--- src/rtl/dmem_responder.sv ---
// dmem_responder: multi-cycle data-memory responder with wait states and pipeline stall.
module dmem_responder #(
  parameter int AW          = 5,
  parameter int WAIT_CYCLES = 2
) (
  input  logic          Clock,
  input  logic          Resetn,
  input  logic          req,
  input  logic          we,
  input  logic [AW-1:0] addr,
  input  logic [31:0]   wdata,
  output logic          ready,
  output logic          rvalid,
  output logic [31:0]   rdata,
  output logic          stall
);
  localparam logic [3:0] CNT_INIT = 4'(WAIT_CYCLES == 0 ? 0 : WAIT_CYCLES - 1);
  typedef enum logic [1:0] {S_IDLE, S_WAIT, S_RESP} state_t;
  state_t          state_q, state_d;
  logic [3:0]      cnt_q, cnt_d;
  logic            we_q, we_d;
  logic [AW-1:0]   addr_q, addr_d;
  logic [31:0]     wdata_q, wdata_d, rdata_q, rdata_d;
  logic [31:0]     mem_q [2**AW];
  logic [31:0]     mem_d [2**AW];
  logic            accept, commit, c_we;
  logic [AW-1:0]   c_addr;
  logic [31:0]     c_wdata;
  always_comb begin
    accept  = state_q == S_IDLE && req;
    commit  = (state_q == S_WAIT && cnt_q == 4'd0) || (accept && WAIT_CYCLES == 0);
    // with zero wait states the commit happens on the accept edge, before capture
    c_we    = accept ? we : we_q;
    c_addr  = accept ? addr : addr_q;
    c_wdata = accept ? wdata : wdata_q;
    we_d    = accept ? we : we_q;
    addr_d  = accept ? addr : addr_q;
    wdata_d = accept ? wdata : wdata_q;
    state_d = accept ? (WAIT_CYCLES == 0 ? S_RESP : S_WAIT)
            : state_q == S_WAIT ? (cnt_q == 4'd0 ? S_RESP : S_WAIT) : S_IDLE;
    cnt_d   = accept ? CNT_INIT : (state_q == S_WAIT && cnt_q != 4'd0) ? cnt_q - 4'd1 : cnt_q;
    mem_d   = mem_q;
    if (commit && c_we) mem_d[c_addr] = c_wdata;
    rdata_d = commit ? (c_we ? c_wdata : mem_q[c_addr]) : rdata_q;
  end
  always_ff @(posedge Clock or negedge Resetn) begin
    if (!Resetn) begin
      state_q <= S_IDLE;
      cnt_q   <= '0;
      we_q    <= 1'b0;
      addr_q  <= '0;
      wdata_q <= '0;
      rdata_q <= '0;
      mem_q   <= '{default: '0};
    end else begin
      state_q <= state_d;
      cnt_q   <= cnt_d;
      we_q    <= we_d;
      addr_q  <= addr_d;
      wdata_q <= wdata_d;
      rdata_q <= rdata_d;
      mem_q   <= mem_d;
    end
  end
  assign ready  = state_q == S_IDLE;
  assign rvalid = state_q == S_RESP;
  assign rdata  = rdata_q;
  assign stall  = accept || state_q == S_WAIT;
endmodule

--- config.mk ---
export PLATFORM = ihp-sg13g2
export DESIGN_NAME = dmem_responder
export DESIGN_NICKNAME = d
export VERILOG_FILES = /design/src/rtl/dmem_responder.sv
export SDC_FILE = /design/constraint.sdc
export NUM_CORES = 2
export LEC_CHECK = 0
export ABC_CLOCK_PERIOD_IN_PS = 3300
export CAP_MARGIN = 20
export CORE_AREA = 18 18 445 766
export CTS_CLUSTER_DIAMETER = 100
export DETAILED_ROUTE_END_ITERATION = 7
export DIE_AREA = 0 0 463 784
export DONT_BUFFER_PORTS = 1
export SLEW_MARGIN = 25
export SYNTH_ARGS = -nofsm -noshare
export SYNTH_HDL_FRONTEND = slang
export SYNTH_SLANG_ARGS = --single-unit
--- constraint.sdc ---
create_clock -name Clock -period 3.3 [get_ports Clock]
set_input_delay 0.165 -clock Clock [delete_from_list [all_inputs] [get_ports Clock]]
set_output_delay 0.165 -clock Clock [all_outputs]
set_load 0.005 [all_outputs]
* Yosys cells after proc, flatten, opt, wreduce, memory -nomap -nowiden
Index checks and enable logic that the tools add are counted.
** Cells by class
- Reductions and logical operators :: 10
- Bitwise logic cells :: 1
- Muxes and demuxes :: 15
- Add/subtract/negate cells :: 1
- Equality and inequality tests :: 2
- Magnitude comparators :: 2
** Operators by type and width (number)
- bitwise mux 1024 bit :: 1
- binary-select mux 32 bit (select 5 bit) :: 1
- demux 32 bit (select 5 bit) :: 1
- two-way mux 32 bit :: 5
- two-way mux 4 bit :: 2
- >= comparator 6 bit, second input constant :: 1
- less-than comparator 6 x 1 -> 1 bit, second input constant :: 1
- two-way mux 2 bit :: 3
- inverter 5 -> 6 bit :: 1
- logical AND 1 bit :: 5
- two-way mux 5 bit :: 1
- zero test 4 bit :: 1
- nonzero test 4 bit :: 1
- subtractor 4 x 1 -> 4 bit, second input constant :: 1
- == test 2 x 1 -> 1 bit, second input constant :: 1
- == test 2 bit, second input constant :: 1
- zero test 2 bit :: 1
- nonzero test 2 bit :: 1
- logical OR 1 bit :: 1
- two-way mux 1 bit :: 1
** Word-level totals
- Register bits after elaboration :: 1100
- Word-level logic and storage cells :: 69
- Bits of input ports :: 41

* Logic depth before layout (Yosys ltp)
- Word-level depth :: 9
- Mapped depth :: 16
- Gate-level depth less buffers :: 9

* Worst setup path before layout
No wires, ideal clock.
- Path type :: reg-to-reg
- Start point :: reg state_q[0]
- End point :: reg rdata_q[11], in the netlist rdata[11]
- Setup time :: 122 ps
- Stages on the path, launching flop included :: 15
- Path slack :: 1711 ps
- Clock period less this slack :: 1589 ps
- Data required time :: 3178 ps
- Arrival time :: 1467 ps
- Cell sequence :: dfrbpq_1 > or2_1 > buf_8 > inv_8 > buf_16 > nand2_1 > buf_2 > nand2_1 > buf_4 > buf_8 > buf_4 > mux2_1 > a221oi_1 > and4_1 > a21oi_1
** On the way
- Longest elaborated chain between the ends :: 8
- Elaborated cells between the ends (all ways) :: 12
- Classes of those cells :: eq/ne (1); mux (7); bitwise (1); reduce/logical (3)
** RTL lines
- start: declaration :: line 19 : state_t state_q, state_d;
- start signal: assignment :: line 56 : state_q <= state_d;
- zero test 2 bit :: line 30 : accept = state_q == S_IDLE && req;
- logical AND 1 bit :: line 30
- two-way mux 5 bit
- inverter 5 -> 6 bit (not written as such) :: line 44 : rdata_d = commit ? (c_we ? c_wdata : mem_q[c_addr]) : rdata_q;
- binary-select mux 32 bit (select 5 bit) :: line 44
- two-way mux 32 bit (not written as such) (2 in a row) :: line 44
- two-way mux 32 bit :: line 44
- end signal: assignment :: line 61 : rdata_q <= rdata_d;
- end: declaration :: line 23 : logic [31:0] wdata_q, wdata_d, rdata_q, rdata_d;
Several ways; a longest one is shown, not always the timed one. The select of a mux whose other input is x is not followed.
A chain may end at the register's enable or synchronous reset.

* Final worst setup path
- Start point :: reg state_q[0]
- End point :: reg rdata_q[22], in the netlist rdata[22]
The elaborated chain is that of the path after synthesis.

==> summary.txt <==
Setup path
  • CP Class: flip-flop to flip-flop
  • WP data required: between 3000 and 4000 ps
  • Max FO, Critical Path: 8
  • Crit end category: flip-flop
  • Reg-to-reg slack, setup: 140 ps
  • WP data arrival: approximately 3400 ps
  • R2R Path End: rdata[22]$_DFFE_PN0P_
  • FF-to-FF Start: state_q[0]$_DFF_PN0_
  • Worst setup SP type: flip-flop
  • Worst reg2reg path depth: 12

Synth
  • Mapped Nets: 5332
  • Yosys top cell by area: dfrbpq_1
  • Post-synth top flop: dfrbpq_1
  • Largest family of logic cells by synthesized area: compound AO/OA/AOI/OAI gates
  • Post-synthesis xor/xnor area fraction: 0
  • Yosys cell types: 38
  • Synth Register Bits: 1100
  • Yosys warns: 1
  • Mux contribution to synthesized area: 0.101
  • Register area share after synthesis: 0.516
  • Top-area cell type share of the netlist area: 0.516
  • Synth area leaders: dfrbpq_1 (52%), o21ai_1 (10%), nand2_1 (7.5%)
  • Compound-cell area share of the yosys netlist: 0.144
  • Mean Syn Cell Area: 19.7 um2
  • Mapped Area: 0.104 mm2
  • Gate Count Post-Synth: 5291
  • Simple-gate portion of the synthesized area: 0.121

Layout
  • Area of the multi-input gates: 0.0382 mm2
  • Ratio of cells with drive above 1 in the final layout: 0.0758
  • Fill cells: approximately 20000
  • Sequential cell area: 0.0539 mm2
  • Final #Nets: 5947
  • Commonest non-fill, non-tap cell in the layout: o21ai_1
  • Fin util: 0.346
  • Area Growth Syn to Fin: 5.46%
  • Most frequent cells in the layout: o21ai_1 (1164), dfrbpq_1 (1100), nand2_1 (1076)
  • Antenna Cells: 0

Floorplan
  • N_taps: 0
  • Die Height: a little under 800 um
  • FP Rows: 197
  • Die area: around 0.36 mm2
  • Core area: 0.318 mm2
  • Initial Utilization: 0.328
  • IO Pins: 76
  • Die Wd: 463 um

Power
  • Power Density: 460 mW/mm2
  • Leakage: 13700 nW
  • Maximum VDD drop: approximately 0.016 V
  • Switching part of the total: 0.274
  • Pint: 0.0367 W
  • Comb pwr share: 0.254
  • Switching power of the nets: 0.0139 W
  • Clk network pwr share: 0.263
  • Flop pwr share: 0.483

Run
  • Max_cap viols: 0

Detailed routing
  • Total number of vias: roughly 48000
  • Uppermost layer routed: Metal5
  • Metal3 WL: 111000 um
  • Metal2 WL: 144000 um
  • Drt pass-1 iters: 6
  • Drc violations: 0
  • WL Metal4: 42000 um
  • Via density: roughly 8.1
  • Post-route antenna net violation count: 0
  • Avg WL per Cell: just over 50 um
  • Initial DRC Count: 5483
  • Drt total wl: between 200000 and 300000 um

STA
  • Final setup TNS: 0 ps
  • Final Critical Period: 3160 ps
  • Max-slew headroom: 0.651
  • Least-Margin Pin Slew: about 900 ps
  • Clk_skew: ~18 ps
  • FMAX: around 320 MHz
  • Final setup fails: 0
  • Pins over their fanout limit: 0
  • Unrepaired setup endpoints after global routing: no
  • Final Slew Violations: 0
  • Final WS setup: 138 ps
  • Final worst path period share: 0.958
  • Hold Fails Final Rpt: 0

Min path
  • Hold Startpoint: wdata[18]
  • WHS Path Cells: 2
  • Hold WC Path Type: input pin to flip-flop
  • End of the worst hold path: wdata_q[18]$_DFF_PN0_

Placement
  • DP Worst Slack: 254 ps
  • Gpl congestion: about 0.58
  • IO Port Bufs: 0
  • Final HPWL DP: roughly 230000 um

CTS
  • CTS tree: built
  • Max Buffers Root-to-Sink: 4
  • CTS clk-pin slew, worst paths: 30 ps
  • Clock Sinks: 1100
  • CTS Buf Count: ~180
  • CTS root buf: buf_16
  • Clock latency on the worst-skew pair: a little under 400 ps
  • Number of H-tree levels: 5
  • Number of gates resized after cts: 0

Global route
  • Largest net degree at the start of global routing: 92
  • Initial antenna violation count: 16
  • Global route total overflow: 0
  • GR Util All Layers: 0.103
  • Vias in the first global route: ~43000
  • First-pass GRT wire length: 408000 um

Status
  • Status: finished clean
[timing repair]
action                                  in CTS  in global routing
hold buffers                                19                  0
endpoints found under the setup margin       0                  0
setup buffers                                0                  0
hold endpoints to repair                    36                  0
[cell families (layout without fill, tap and decap cells)]
kind of cell	after synthesis	in the layout
buffers and inverters	674	1310
AND/OR/NAND/NOR	1562	1562
AO/OA/AOI/OAI	1566	1566
multiplexers	389	389
flip-flops	1100	1100
[final cells by class]
| class | instances | area share |
|---|---|---|
| inverters | 62 | 0.00328 |
| multi-input cells | 3517 | 0.347 |
| clock buffers | 201 | 0.0828 |
| flip-flops and latches | 1100 | 0.490 |
| clock inverters | 1 | 0.0000989 |
| repair buffers | 1046 | 0.0773 |
[worst max-delay path by stage]
stage                                    start                    end  slack [ps]  cells past startpoint
after floorplan           state_q[0]$_DFF_PN0_  rdata[11]$_DFFE_PN0P_        1710                     14
final                     state_q[0]$_DFF_PN0_  rdata[22]$_DFFE_PN0P_         140                     12
after CTS                 state_q[0]$_DFF_PN0_  rdata[21]$_DFFE_PN0P_         240                     12
after detailed placement  state_q[0]$_DFF_PN0_  rdata[22]$_DFFE_PN0P_         250                     12
after global routing      state_q[0]$_DFF_PN0_  rdata[21]$_DFFE_PN0P_         110                     12
after global placement    state_q[0]$_DFF_PN0_  rdata[22]$_DFFE_PN0P_         250                     12
[registers in the layout, indices dropped and copies added (netlist names)]
register	flops
mem_q	1024
rdata	32
wdata_q	32
addr_q	5
cnt_q	4
state_q	2
we_q	1
[routing by layer]
layer / GRT usage / up-vias
Metal3: 0.134 / 3408
Metal4: 0.0240 / 141
Metal5: 0 / -
Metal2: 0.269 / 23822
Metal1: - / 20911
[stage by stage]
step	hold slack (ps)	total power (W)	area [um2]	instances
finish	122	0.0506	110000	5927
global route	9.19	0.0521	110000	5927
CTS	7.58	0.0503	110000	5927
detailed placement	275	0.0372	101000	5706
global placement	270	0.0369	101000	5705
floorplan	260	0.0329	104000	5291
[power groups by stage]
| stage | clock (W) | combinational, W | sequential, W |
|---|---|---|---|
| floorplan | 0 | 0.00901 | 0.0239 |
| global placement | 0 | 0.0124 | 0.0245 |
| detailed placement | 0 | 0.0125 | 0.0246 |
| CTS | 0.0132 | 0.0126 | 0.0245 |
| global route | 0.0137 | 0.0137 | 0.0247 |
| finish | 0.0133 | 0.0128 | 0.0245 |
[cells in the mapped netlist (75+ instances only)]
cell type	instances
a21oi_1	199
a221oi_1	107
a22oi_1	75
buf_1	111
buf_16	124
buf_2	165
buf_4	109
buf_8	103
dfrbpq_1	1100
mux2_1	216
mux4_1	173
nand2_1	1076
nand3_1	94
nor2_1	77
o21ai_1	1164
[worst max-delay path, stage by stage (launching register included)]
cell and delay (ps):
dfrbpq_1 190, or2_1 180, inv_8 60, buf_1 150, buf_1 180, buf_1 180
a21oi_2 240, nor2_2 470, buf_1 440, a221oi_1 110, nor4_1 430, and4_1 300
a21oi_1 80
Power figures use the tool's default switching activity.
